==> config.mk <==
export PLATFORM = asap7
export DESIGN_NAME = imm_gen_pipe
export DESIGN_NICKNAME = d
export VERILOG_FILES = /design/src/rtl/imm_gen_pipe.sv
export SDC_FILE = /design/constraint.sdc
export NUM_CORES = 1
export LEC_CHECK = 0
export BUFFER_PORTS_ARGS = -buffer_cell BUFx2_ASAP7_75t_R
export CORE_MARGIN = 1
export CORE_UTILIZATION = 51
export CORNER = BC
export DETAILED_ROUTE_END_ITERATION = 12
export PLACE_DENSITY = 0.75
export SYNTH_ARGS = -nofsm -noshare
export SYNTH_HDL_FRONTEND = slang
export SYNTH_SLANG_ARGS = --single-unit
==> constraint.sdc <==
# times in ps, capacitances in fF
create_clock -name clk -period 151 [get_ports clk]
set_input_delay 15.1 -clock clk [delete_from_list [all_inputs] [get_ports clk]]
set_output_delay 15.1 -clock clk [all_outputs]
set_load 1 [all_outputs]
==> src/rtl/imm_gen_pipe.sv <==
// ---------------------------------------------------------------------------
// imm_gen_pipe
//
// Purpose:
//   Immediate generator with a small elastic output buffer. Each accepted
//   request carries a 32-bit instruction word and a format code. The block
//   pulls out the immediate field for that format and sign- or
//   zero-extends it to XLEN. It then queues the result in a DEPTH-entry
//   FIFO. The consumer drains the FIFO through a valid/ready handshake.
//
// Parameters:
//   XLEN   - width of the extended immediate (32 or 64)
//   DEPTH  - number of output buffer entries (2..8)
//
// Ports:
//   clk          in   single clock, rising edge
//   rst_n        in   asynchronous active-low reset
//   in_valid     in   request valid
//   in_ready     out  request accepted this cycle when in_valid is also 1
//   in_instr     in   32-bit instruction word
//   in_fmt       in   0=I 1=S 2=B 3=U 4=J 5=Z(CSR zimm) 6/7=illegal
//   in_unsigned  in   zero-extend instead of sign-extend
//   out_valid    out  buffer head holds a result
//   out_ready    in   consumer takes the head this cycle
//   out_imm      out  extended immediate at the buffer head
//   out_err      out  head entry came from an illegal format code
//   count        out  current buffer occupancy
// ---------------------------------------------------------------------------
module imm_gen_pipe #(
    parameter int XLEN  = 32,
    parameter int DEPTH = 2,
    localparam int CW   = $clog2(DEPTH + 1),
    localparam int PW   = (DEPTH > 1) ? $clog2(DEPTH) : 1
) (
    input  logic            clk,
    input  logic            rst_n,
    input  logic            in_valid,
    output logic            in_ready,
    input  logic [31:0]     in_instr,
    input  logic [2:0]      in_fmt,
    input  logic            in_unsigned,
    output logic            out_valid,
    input  logic            out_ready,
    output logic [XLEN-1:0] out_imm,
    output logic            out_err,
    output logic [CW-1:0]   count
);

    typedef enum logic [2:0] {
        FMT_I   = 3'd0,
        FMT_S   = 3'd1,
        FMT_B   = 3'd2,
        FMT_U   = 3'd3,
        FMT_J   = 3'd4,
        FMT_Z   = 3'd5,
        FMT_BAD6 = 3'd6,
        FMT_BAD7 = 3'd7
    } fmt_t;

    localparam logic [CW-1:0] DEPTH_C = CW'(DEPTH);
    localparam logic [PW-1:0] LAST_C  = PW'(DEPTH - 1);

    logic [XLEN-1:0] mem_imm [DEPTH];
    logic            mem_err [DEPTH];

    logic [PW-1:0]   wr_ptr;
    logic [PW-1:0]   rd_ptr;

    logic [XLEN-1:0] new_imm;
    logic            new_err;
    logic            ext_fill;
    logic            push;
    logic            pop;

    // Every signed format keeps its field MSB in instr[31], so one fill bit
    // covers I, S, B, U and J. Z is handled separately because it is always
    // zero-extended.
    assign ext_fill = ~in_unsigned & in_instr[31];

    // Start from a fully filled word and then overwrite the low bits with
    // the raw field. The upper bits then already hold the extension.
    always_comb begin
        new_imm = {XLEN{ext_fill}};
        new_err = 1'b0;
        case (fmt_t'(in_fmt))
            FMT_I: new_imm[11:0] = in_instr[31:20];
            FMT_S: new_imm[11:0] = {in_instr[31:25], in_instr[11:7]};
            FMT_B: new_imm[12:0] = {in_instr[31], in_instr[7],
                                    in_instr[30:25], in_instr[11:8], 1'b0};
            FMT_U: new_imm[31:0] = {in_instr[31:12], 12'b0};
            FMT_J: new_imm[20:0] = {in_instr[31], in_instr[19:12],
                                    in_instr[20], in_instr[30:21], 1'b0};
            FMT_Z: begin
                new_imm      = '0;
                new_imm[4:0] = in_instr[19:15];
            end
            default: begin
                new_imm = '0;
                new_err = 1'b1;
            end
        endcase
    end

    // While full, a request can still go in because the concurrent pop
    // frees a slot at the same edge. Ready is held low during reset.
    assign in_ready  = rst_n & ((count < DEPTH_C) | out_ready);
    assign push      = in_valid & in_ready;
    assign pop       = out_ready & (count != '0);
    assign out_valid = (count != '0);

    // Buffer storage is deliberately left out of the reset path. The head
    // is gated by out_valid so stale contents never reach the outputs.
    always_ff @(posedge clk) begin
        if (push) begin
            mem_imm[wr_ptr] <= new_imm;
            mem_err[wr_ptr] <= new_err;
        end
    end

    assign out_imm = out_valid ? mem_imm[rd_ptr] : '0;
    assign out_err = out_valid ? mem_err[rd_ptr] : 1'b0;

    // The pointers wrap at DEPTH-1 explicitly so that DEPTH values which
    // are not a power of two still behave as a true circular buffer.
    always_ff @(posedge clk or negedge rst_n) begin
        if (!rst_n) begin
            wr_ptr <= '0;
            rd_ptr <= '0;
            count  <= '0;
        end else begin
            if (push) begin
                wr_ptr <= (wr_ptr == LAST_C) ? '0 : wr_ptr + PW'(1);
            end
            if (pop) begin
                rd_ptr <= (rd_ptr == LAST_C) ? '0 : rd_ptr + PW'(1);
            end
            case ({push, pop})
                2'b10:   count <= count + CW'(1);
                2'b01:   count <= count - CW'(1);
                default: count <= count;
            endcase
        end
    end

endmodule

==> results of run 1 <==
[metal layers]
layer | routed length (µm) | track usage
M3 | 580 | 0.182
M5 | 32 | 0.0264
M6 | 0 | 0
M2 | 449 | 0.220
M4 | 151 | 0.0382
M7 | 0 | 0
[power by group]
| group | switching, mW | total [mW] | internal [mW] |
|---|---|---|---|
| Clock | 0.268 | 0.399 | 0.131 |
| Sequential | 0.274 | 1.62 | 1.35 |
| Combinational | 0.801 | 1.91 | 1.11 |
[logic make-up (layout without fill, tap and decap cells)]
| kind of cell | count (synthesis) | in the layout | share of synthesized area |
|---|---|---|---|
| AND/OR/NAND/NOR | 152 | 156 | 0.247 |
| buffers and inverters | 91 | 221 | 0.104 |
| other | 1 | 4 | 0.000786 |
| flip-flops | 70 | 70 | 0.373 |
| adder cells (fa/ha/maj) | 1 | 1 | 0.00236 |
| XOR/XNOR | 2 | 2 | 0.00577 |
| AO/OA/AOI/OAI | 137 | 138 | 0.267 |
[critical path: cells and delay by family, from the launching register on]
family / cells / cell delay (ps)
compound gates: 1 / 29
buf+inv: 3 / 49
flops: 1 / 46
simple gates: 1 / 11
[cells in the final DEF (no fill, tap or decap), drive strengths merged, types with 4 or more instances in the layout]
| cell type | Yosys | layout |
|---|---|---|
| NOR2 | 15 | 15 |
| OA211 | 35 | 36 |
| NAND2 | 52 | 52 |
| AND2 | 24 | 28 |
| BUF | 38 | 163 |
| AND4 | 13 | 13 |
| AO21 | 35 | 35 |
| TIEHI | 1 | 4 |
| AND3 | 29 | 29 |
| DFFHQN | 66 | 66 |
| DFFASRHQN | 4 | 4 |
| INV | 53 | 58 |
| AO221 | 8 | 8 |
| OA21 | 29 | 29 |
| AOI21 | 27 | 27 |
| OR3 | 18 | 18 |
[worst paths after layout]
check	cells past startpoint	end
setup / recovery	5	out_imm[31]
hold / removal	3	mem_imm[0][4]$_DFFE_PP_
setup reg to reg	6	mem_imm[1][8]$_DFFE_PP_
hold reg to reg	1	mem_imm[1][27]$_DFFE_PP_
max in group asynchronous	5	count[1]$_DFFE_PN0P_
min in group asynchronous	5	count[0]$_DFFE_PN0P_
[sequential cells by signal, summed over array words and instances, names as in the netlist]
register / flops
mem_imm: 64
rd_ptr: 1
mem_err: 2
wr_ptr: 1
count: 2
[layout make-up]
cell class / instances / area (µm²) / area share
multi-input cells: 297 / 31.1 / 0.433
flip-flops and latches: 70 / 20.8 / 0.289
repair buffers: 152 / 14.0 / 0.194
inverters: 53 / 2.36 / 0.0328
well taps: 76 / 2.22 / 0.0308
clock buffers: 11 / 0.889 / 0.0124
clock inverters: 5 / 0.394 / 0.00547
tie cells: 4 / 0.175 / 0.00243
[per-stage QoR]
stage | cells | util
floorplan | 457 | -
global placement | 610 | 0.609
detailed placement | 610 | 0.609
CTS | 655 | 0.654
global route | 668 | 0.676
finish | 668 | 0.676
[repair_timing]
item                                    in CTS  in global routing
gates cloned                                 6                  6
resized for setup                           32                 29
pin swaps                                    6                 13
hold endpoints to repair                    17                  1
setup buffers                                8                  6
hold buffers                                15                  1
endpoints found under the setup margin      89                102
==> qor.txt, run 1 <==
======================================================================================
Worst setup skew after layout                                                  3.08 ps
First-pass GRT wire length                                                     1.89 mm
Leading cell type by number of instances after synthesis                      DFFHQNx1
Async set-or-reset flop fraction in the synthesized netlist                     0.0571
Detail Route Antenna Nets                                                            0
Overall overflow remaining after global route                                        0
Starting DRC count in detailed routing                                              88
FP Rows                                                                             38
Top-area cell type share of the netlist area                                     0.346
Unrepaired setup endpoints after global routing                                    yes
TritonCTS clock tree                                                             built
Inserted Diodes                                                                      0
Critical Setup Path Class                                                   reg -> out
Final critical delay including setup and external delays                        201 ps
Crit-path most repeated cell                                                     BUFx3
Top fanout value on the critical path                                               12
Mean routed wirelength per cell                                                1.82 µm
Via Count                                                                         4525
Instance count of the mapped netlist                                               454
Clock sink count                                                                    70
Sequential area share after synthesis                                            0.373
Clock root buffer                                                                BUFx2
Final hold viol count                                                                0
Die width                                                                      12.4 µm
Netlist area before placement                                                 55.6 µm²
Library cells used by synthesis                                                     28
Power Density                                                             54700 mW/mm²
Most frequently used flop master after synthesis                              DFFHQNx1
Total global-route track usage                                                  0.0951
Vias per inst                                                                     6.77
Net count, final                                                                   627
H-tree levels                                                                        3
Pre-CTS WS                                                                    -12.7 ps
Vias in the first global route                                                    4158
Die Y-Extent                                                                   12.4 µm
Maximum number of pins on one net before global-route repair                        21
Quantity of I/O buffers inserted on ports                                           69
Largest stage delay on the critical path                                         46 ps
Highest achievable clock rate                                                 4.97 GHz
Seq cells post-synth                                                                70
Worst hold-check slack                                                         2.59 ps
Cell area after placement                                                     64.8 µm²
Routed Wire Length                                                             1.21 mm
MaxCap Viol Count                                                                    0
Final max-slew violation count                                                       0
# fillers                                                                          553
HPWL Detailed                                                                   847 µm
Critical Path RT                                                                136 ps
Slew at the pin closest to its max-slew limit                                  73.7 ps
Series of cell instances along the critical path                          BUFx3, NAND2x2, BUFx6f, OA211x2, BUFx3
P_leak                                                                         47.8 nW
Failing checks                                                            negative setup slack
Number of ports placed on the die boundary                                          77
Buffer levels on the longest clock path                                              2
Top cells by instance count after synthesis                               DFFHQNx1 (66), INVx1 (52), NAND2x1 (50)
Fraction of layout cells with a size suffix above 1                              0.483
Fraction of the cycle the final worst path needs                                  1.33
Origin of the critical flop-to-flop path                                  count[1]$_DFFE_PN0P_
Average instance area after synthesis                                        0.123 µm²
Slowest CP cell                                                            DFFASRHQNx1
Worst slew slack as a fraction of its limit                                      0.770
Run status                                                                finished, violations left
First-pass iteration count of the detailed router                                    4
Total negative slack for setup checks                                         -2830 ps
Std-Cell Core Area                                                             106 µm²
Register clock-pin slew on the reported worst setup and hold paths               26 ps
Critical path endpoint category                                             output pin
Crit. Startpoint                                                          count[1]$_DFFE_PN0P_
Post-route DRC                                                                       0
Class of the tightest hold or removal check                                  in -> reg
YS warnings                                                                          1
Effective utilization at floorplan                                               0.523
Layout overhead on the synthesized area                                          29.3%
Least setup slack across all paths after layout                               -50.2 ps
Cell types occupying the most area after synthesis                        DFFHQNx1 (35%), NAND2x1 (7.9%), OA211x2 (7.3%), AOI21x1 (5.7%), AO21x1 (5.3%)
Num CTS Buffers                                                                      9
Worst ir drop on vdd                                                           19.4 mV
Critical Path AT                                                                186 ps
Kind of start point of the critical path                                     flip-flop
Area of all placed cells without fillers                                      71.9 µm²
Total of endpoints with negative setup slack in the final report                   104
Clock latency of the later-clocked register in the worst-skew pair               47 ps
Biggest area consumer among synthesized cells                                 DFFHQNx1
Worst Hold Launch                                                         in_instr[24]
Reg2Reg Setup Slack                                                             -23 ps
Total die area                                                                 155 µm²
Weighted congestion reported at the end of routability-driven placement          0.531
Post-layout total power                                                        3.93 mW
======================================================================================
Note: power is estimated with default switching activity, not from simulation.
==> run 2: changes to the inputs <==
==> constraint.sdc (replaced) <==
# times in ps, capacitances in fF
create_clock -name clk -period 151 [get_ports clk]
set_input_delay 30.2 -clock clk [delete_from_list [all_inputs] [get_ports clk]]
set_output_delay 30.2 -clock clk [all_outputs]
set_load 1 [all_outputs]
==> qor.txt, run 2 (same netlist as run 1, synthesis figures left out) <==
======================================================================================
Run status                                                                finished, violations left
Failing checks                                                            negative setup slack
Critical Path AT                                                                184 ps
Clock sink count                                                                    70
Clock latency of the later-clocked register in the worst-skew pair               48 ps
Fraction of layout cells with a size suffix above 1                              0.447
Overall overflow remaining after global route                                        0
Least setup slack across all paths after layout                               -63.2 ps
Register clock-pin slew on the reported worst setup and hold paths               27 ps
Most flops, register                                                           mem_imm
Power Density                                                             55200 mW/mm²
Net count, final                                                                   613
Layout overhead on the synthesized area                                          29.1%
Fraction of the cycle the final worst path needs                                  1.42
P_leak                                                                         48.6 nW
Highest achievable clock rate                                                 4.67 GHz
Worst slew slack as a fraction of its limit                                      0.823
Area of the multi-input gates                                                 30.7 µm²
Effective utilization at floorplan                                               0.523
Critical path endpoint category                                             output pin
Mean routed wirelength per cell                                                1.94 µm
Routed Wire Length                                                             1.26 mm
Via Count                                                                         4505
Die Y-Extent                                                                   12.4 µm
Critical Setup Path Class                                                   reg -> out
Design internal power                                                          2.65 mW
Total die area                                                                 155 µm²
Inserted Diodes                                                                      0
Post-layout total power                                                        3.97 mW
Final critical delay including setup and external delays                        214 ps
First-pass iteration count of the detailed router                                    4
Most common cell after layout, fill and taps aside                            DFFHQNx1
Die width                                                                      12.4 µm
Starting DRC count in detailed routing                                             114
Commonest non-fill, non-tap cells in the layout                           DFFHQNx1 (66), BUFx2 (64), INVx1 (50)
Power share of the clock group                                                   0.125
FP Rows                                                                             38
Detail Route Antenna Nets                                                            0
Slowest CP cell                                                            DFFASRHQNx1
Largest registers                                                         mem_imm (64), count (2), mem_err (2)
Vias per inst                                                                     6.90
Kind of start point of the critical path                                     flip-flop
# fillers                                                                          559
Maximum number of pins on one net before global-route repair                        21
First-pass GRT wire length                                                     2.03 mm
Vias in the first global route                                                    4254
Cells on worst reg2reg path                                                          6
H-tree levels                                                                        3
Largest stage delay on the critical path                                         46 ps
TritonCTS clock tree                                                             built
Weighted congestion reported at the end of routability-driven placement          0.544
Series of cell instances along the critical path                          BUFx6f, BUFx6f, NAND2x1, OA211x2, BUFx2
Worst setup skew after layout                                                  3.83 ps
Final max-slew violation count                                                       0
Sequential power share                                                           0.401
Reg2Reg Setup Slack                                                             -39 ps
Crit-path most repeated cell                                                    BUFx6f
Quantity of I/O buffers inserted on ports                                           69
Class of the tightest hold or removal check                                in -> async
Critical Path RT                                                                121 ps
HPWL Detailed                                                                   837 µm
Final hold viol count                                                                0
Unrepaired setup endpoints after global routing                                    yes
R2R Path End                                                              mem_imm[1][31]$_DFFE_PP_
Std-Cell Core Area                                                             106 µm²
Sequential Area                                                               20.8 µm²
Worst ir drop on vdd                                                           22.4 mV
Power share of the combinational group                                           0.474
Slew at the pin closest to its max-slew limit                                  56.7 ps
Worst hold-check slack                                                         7.08 ps
Origin of the critical flop-to-flop path                                  count[1]$_DFFE_PN0P_
Total of endpoints with negative setup slack in the final report                   105
MaxCap Viol Count                                                                    0
Buffer levels on the longest clock path                                              2
Switching share of power                                                         0.332
Flip-flop count of the largest register after layout                                64
Clock root buffer                                                                BUFx2
Post-route DRC                                                                       0
Total global-route track usage                                                   0.104
Num CTS Buffers                                                                      9
Switching power                                                                1.32 mW
Number of ports placed on the die boundary                                          77
Top fanout value on the critical path                                               16
======================================================================================
run 2: worst max-delay path by stage:
stage | slack, ps | endpoint | cells after the start | start
floorplan | -20 | mem_imm[0][27]$_DFFE_PP_ | 6 | count[1]$_DFFE_PN0P_
global placement | -21 | mem_err[0]$_DFFE_PP_ | 4 | count[1]$_DFFE_PN0P_
detailed placement | -24 | mem_err[0]$_DFFE_PP_ | 4 | count[1]$_DFFE_PN0P_
CTS | -62 | out_imm[31] | 5 | rd_ptr$_DFFE_PN0P_
global route | -71 | out_imm[13] | 5 | rd_ptr$_DFFE_PN0P_
finish | -63 | out_imm[12] | 5 | rd_ptr$_DFFE_PN0P_
run 2: power by group through the flow:
stage | combinational, mW | clock, mW | sequential [mW]
6_report | 1.88 | 0.496 | 1.59
5_1_grt | 1.96 | 0.518 | 1.61
4_1_cts | 1.83 | 0.496 | 1.59
3_5_place_dp | 1.69 | 0 | 1.62
3_3_place_gp | 1.67 | 0 | 1.62
2_1_floorplan | 1.32 | 0 | 1.61
run 2: area by class of cell:
cell class / instances / share of cell area
clock buffer: 11 / 0.0185
sequential: 70 / 0.289
multi-input combinational: 298 / 0.427
inverter: 53 / 0.0333
clock inverter: 4 / 0.00447
tap: 76 / 0.0309
timing repair buffer: 137 / 0.194
tie: 4 / 0.00244
run 2: per-layer routing:
metal	track usage	wire, µm	vias up
M7	0	0	-
M3	0.207	621	258
M6	0	0	0
M4	0.0405	147	48
M1	-	-	1778
M2	0.236	457	2421
M5	0.0269	37	0
run 2: timing repair:
item	CTS	global route
gates resized for setup	54	25
pin swaps	15	4
hold buffers	2	0
endpoints found under the hold margin	4	0
setup buffers	11	2
setup endpoints to repair	104	106
cloned	14	1
run 2: metrics by stage:
stage	TNS, ps	worst slack [ps]	std cells	instance area (µm²)	util
after floorplan	-900	-19.8	457	56.7	-
after global placement	-1034	-21.5	609	64.7	0.608
after detailed placement	-1201	-23.5	609	64.7	0.608
after CTS	-3985	-62.2	651	70.9	0.666
after global routing	-4846	-70.5	653	71.8	0.675
final	-4216	-63.2	653	71.8	0.675
run 2: worst max-delay path: cells and delay by family, from the launching register on:
kind	cells	cell delay [ps]
AOI/OAI and AO/OA	1	26
buffers and inverters	3	51
DFF	1	46
and+or+nand+nor	1	7
==> run 3: changes to the inputs <==
==> config.mk (replaced) <==
export PLATFORM = asap7
export DESIGN_NAME = imm_gen_pipe
export DESIGN_NICKNAME = d
export VERILOG_FILES = /design/src/rtl/imm_gen_pipe.sv
export SDC_FILE = /design/constraint.sdc
export NUM_CORES = 1
export LEC_CHECK = 0
export ABC_AREA = 1
export BUFFER_PORTS_ARGS = -buffer_cell BUFx2_ASAP7_75t_R
export CORE_MARGIN = 2.5
export CORE_UTILIZATION = 52
export CORNER = BC
export DETAILED_ROUTE_END_ITERATION = 12
export PLACE_DENSITY = 0.76
export SYNTH_ARGS = -nofsm -noshare
export SYNTH_HDL_FRONTEND = slang
export SYNTH_SLANG_ARGS = --single-unit
==> qor.txt, run 3 <==
======================================================================================
Critical Setup Path Class                                                   reg -> out
Top fanout value on the critical path                                               12
Cell types occupying the most area after synthesis                        DFFHQNx1 (33%), AOI21x1 (14%), OA21x2 (11%), NOR2x1 (11%), INVx1 (7.0%)
Vias in the first global route                                                    4213
Clock root buffer                                                                BUFx2
Total die area                                                                 245 µm²
Worst slew slack as a fraction of its limit                                      0.843
Async set-or-reset flop fraction in the synthesized netlist                     0.0571
YS warnings                                                                          1
Buffer levels on the longest clock path                                              2
Maximum number of pins on one net before global-route repair                        26
M4 wire length                                                                  175 µm
Worst setup skew after layout                                                  3.39 ps
Design internal power                                                          3.34 mW
Crit. Startpoint                                                          count[1]$_DFFE_PN0P_
Slowest CP cell                                                            DFFASRHQNx1
Number of buffers and inverters on the critical path                                 2
Area share of xor/xnor cells in the synthesized design                         0.00817
Run status                                                                finished, violations left
Main combinational cell family by area after synthesis                    compound AO/OA/AOI/OAI gates
Std-Cell Core Area                                                             109 µm²
Inserted Diodes                                                                      0
Power Density                                                             65600 mW/mm²
Die width                                                                      15.6 µm
Commonest non-fill, non-tap cells in the layout                           INVx1 (90), AOI21x1 (73), DFFHQNx1 (66)
Number of ports placed on the die boundary                                          77
Cell depth of the worst setup path                                                   5
Leading cell type by number of instances after synthesis                         INVx1
Sequential power share                                                           0.294
P_leak                                                                         50.0 nW
Post-route DRC                                                                       0
Power share of the clock group                                                   0.104
Switching power                                                                1.83 mW
Fraction of layout cells with a size suffix above 1                              0.451
First-pass iteration count of the detailed router                                    2
Vias per inst                                                                     6.30
Critical path endpoint category                                             output pin
Average instance area after synthesis                                        0.117 µm²
Number of cells in the design after placement                                      658
Slew at the pin closest to its max-slew limit                                  50.2 ps
Routed Wire Length                                                             1.40 mm
Via Count                                                                         4473
M3 Routed Length                                                                689 µm
Num CTS Buffers                                                                      9
Post-layout total power                                                        5.17 mW
Area of all placed cells without fillers                                      78.8 µm²
Sequential Area                                                               20.8 µm²
Final Instance Count excl. Fillers                                                 710
Starting DRC count in detailed routing                                              58
Overall overflow remaining after global route                                        0
Highest achievable clock rate                                                 4.57 GHz
Area share of fa/ha/maj cells after synthesis                                        0
Most flops, register                                                           mem_imm
Most frequently used flop master after synthesis                              DFFHQNx1
Net count, final                                                                   669
Detail Route Antenna Nets                                                            0
Family of cells with the greatest summed delay on the critical path         flip-flops
Failing checks                                                            negative setup slack
Synthesized-area fraction occupied by and/or/nand/nor cells                      0.193
Area of the multi-input gates                                                 34.0 µm²
Unrepaired setup endpoints after global routing                                    yes
Final critical delay including setup and external delays                        219 ps
Register clock-pin slew on the reported worst setup and hold paths               26 ps
Clock sink count                                                                    70
Largest registers                                                         mem_imm (64), count (2), mem_err (2)
Critical Path RT                                                                121 ps
Clock latency of the later-clocked register in the worst-skew pair               47 ps
Quantity of I/O buffers inserted on ports                                           69
Sequential area share after synthesis                                            0.352
Fraction of the cycle the final worst path needs                                  1.45
Die Y-Extent                                                                   15.6 µm
Worst ir drop on vdd                                                           29.8 mV
Total of endpoints with negative setup slack in the final report                   107
Utilization after layout                                                         0.726
R2R Path End                                                              mem_imm[1][16]$_DFFE_PP_
Weighted congestion reported at the end of routability-driven placement          0.567
Final hold viol count                                                                0
Reg2Reg Setup Slack                                                             -42 ps
Routed length on M2                                                             496 µm
HPWL Detailed                                                                   949 µm
H-tree levels                                                                        3
Switching share of power                                                         0.354
MaxCap Viol Count                                                                    0
Largest stage delay on the critical path                                         53 ps
First-pass GRT wire length                                                     2.14 mm
TritonCTS clock tree                                                             built
Seq cells post-synth                                                                70
Critical Path AT                                                                188 ps
Top cells by instance count after synthesis                               INVx1 (94), AOI21x1 (73), NOR2x1 (72)
Instance count of the mapped netlist                                               502
Top-area cell type share of the netlist area                                     0.327
Cells on worst reg2reg path                                                          8
Final max-slew violation count                                                       0
Class of the tightest hold or removal check                                  in -> reg
Origin of the critical flop-to-flop path                                  count[1]$_DFFE_PN0P_
Series of cell instances along the critical path                          NAND2x2, BUFx6f, OA21x2, OA21x2, BUFx3
# fillers                                                                          511
Compound-gate portion of the synthesized area                                    0.327
Worst hold path depth                                                                3
Setup crit end                                                              out_imm[5]
Flip-flop count of the largest register after layout                                64
Effective utilization at floorplan                                               0.543
Power share of the combinational group                                           0.602
Crit-path most repeated cell                                                    OA21x2
FP Rows                                                                             38
Library cells used by synthesis                                                     26
Netlist area before placement                                                 58.9 µm²
Cell area after placement                                                     68.2 µm²
Least setup slack across all paths after layout                               -67.7 ps
Kind of start point of the critical path                                     flip-flop
Most common cell after layout, fill and taps aside                               INVx1
Total global-route track usage                                                  0.0681
Biggest area consumer among synthesized cells                                 DFFHQNx1
Mean routed wirelength per cell                                                1.98 µm
Layout overhead on the synthesized area                                          33.8%
======================================================================================
==> run 3: changes by cell type after synthesis, moves of 8 or more <==
| cell | before | now |
|---|---|---|
| OA211x2 | 35 | 1 |
| OR3x1 | 18 | 0 |
| AO221x1 | 8 | 0 |
| OA21x2 | 29 | 64 |
| OAI21x1 | 1 | 24 |
| AND3x1 | 29 | 2 |
| AND4x1 | 13 | 0 |
| AND2x2 | 22 | 2 |
| AOI21x1 | 27 | 73 |
| NOR2x1 | 15 | 72 |
| NAND2x1 | 50 | 42 |
| AO21x1 | 34 | 15 |
| INVx1 | 52 | 94 |
==> run 3: cell type report <==
type,count,share of cell area
tie,4,0.00222
sequential,70,0.263
inverter,97,0.0557
clock inverter,1,0.000925
timing repair buffer,143,0.196
multi-input combinational,304,0.431
clock buffer,15,0.0226
tap,76,0.0281
==> run 3: kinds of logic (layout without fill, tap and decap cells) <==
group           count (synthesis)  count (layout)
other cells                     1               4
buf+inv                       127             256
xor+xnor                        3               3
simple gates                  124             124
compound gates                177             177
flops                          70              70
==> run 3: tightest hold or removal path: stages <==
cell and delay, ps:
BUFx2 12, NAND2x1 12, AOI21x1 8
==> run 3: stage by stage <==
stage | setup slack, ps | hold slack [ps] | TNS (ps)
2_1_floorplan | -20.7 | 13.3 | -1149
3_3_place_gp | -19.4 | 34.7 | -1447
3_5_place_dp | -20.3 | 35.6 | -1517
4_1_cts | -68.2 | 0.410 | -3877
5_1_grt | -76.2 | -0.350 | -5246
6_report | -67.7 | 2.42 | -4524
==> run 3: timing repair <==
| action | CTS | global route |
|---|---|---|
| setup endpoints to repair | 106 | 106 |
| cloned | 13 | 2 |
| hold endpoints to repair | 14 | 4 |
| pin swaps | 14 | 8 |
| hold buffers | 7 | 2 |
| setup buffers | 13 | 4 |
| resized for setup | 109 | 47 |
==> run 3: power by group through the flow <==
stage                     Sequential (mW)  Combinational (mW)  Clock [mW]
after floorplan                      1.52                2.00           0
after global placement               1.54                2.55           0
after detailed placement             1.55                2.57           0
after CTS                            1.52                2.97       0.541
after global routing                 1.54                3.27       0.564
final                                1.52                3.11       0.540
==> run 3: how the worst min path moves through the flow <==
stage                                to  slack (ps)                 start
5_1_grt         mem_imm[1][8]$_DFFE_PP_        -0.4          in_instr[28]
3_5_place_dp       mem_err[0]$_DFFE_PP_          36  mem_err[0]$_DFFE_PP_
4_1_cts        mem_imm[0][17]$_DFFE_PP_         0.4          in_instr[17]
6_report        mem_imm[1][8]$_DFFE_PP_           2          in_instr[28]
2_1_floorplan      count[0]$_DFFE_PN0P_          13                 rst_n
3_3_place_gp       mem_err[1]$_DFFE_PP_          35  mem_err[1]$_DFFE_PP_
==> run 3: metal layers <==
layer | vias up | track usage | share of wire
M7 | - | 0 | 0
M6 | 0 | 0 | 0
M5 | 0 | 0.0198 | 0.029
M4 | 41 | 0.0302 | 0.12
M3 | 250 | 0.134 | 0.49
M2 | 2369 | 0.147 | 0.35
M1 | 1813 | - | -
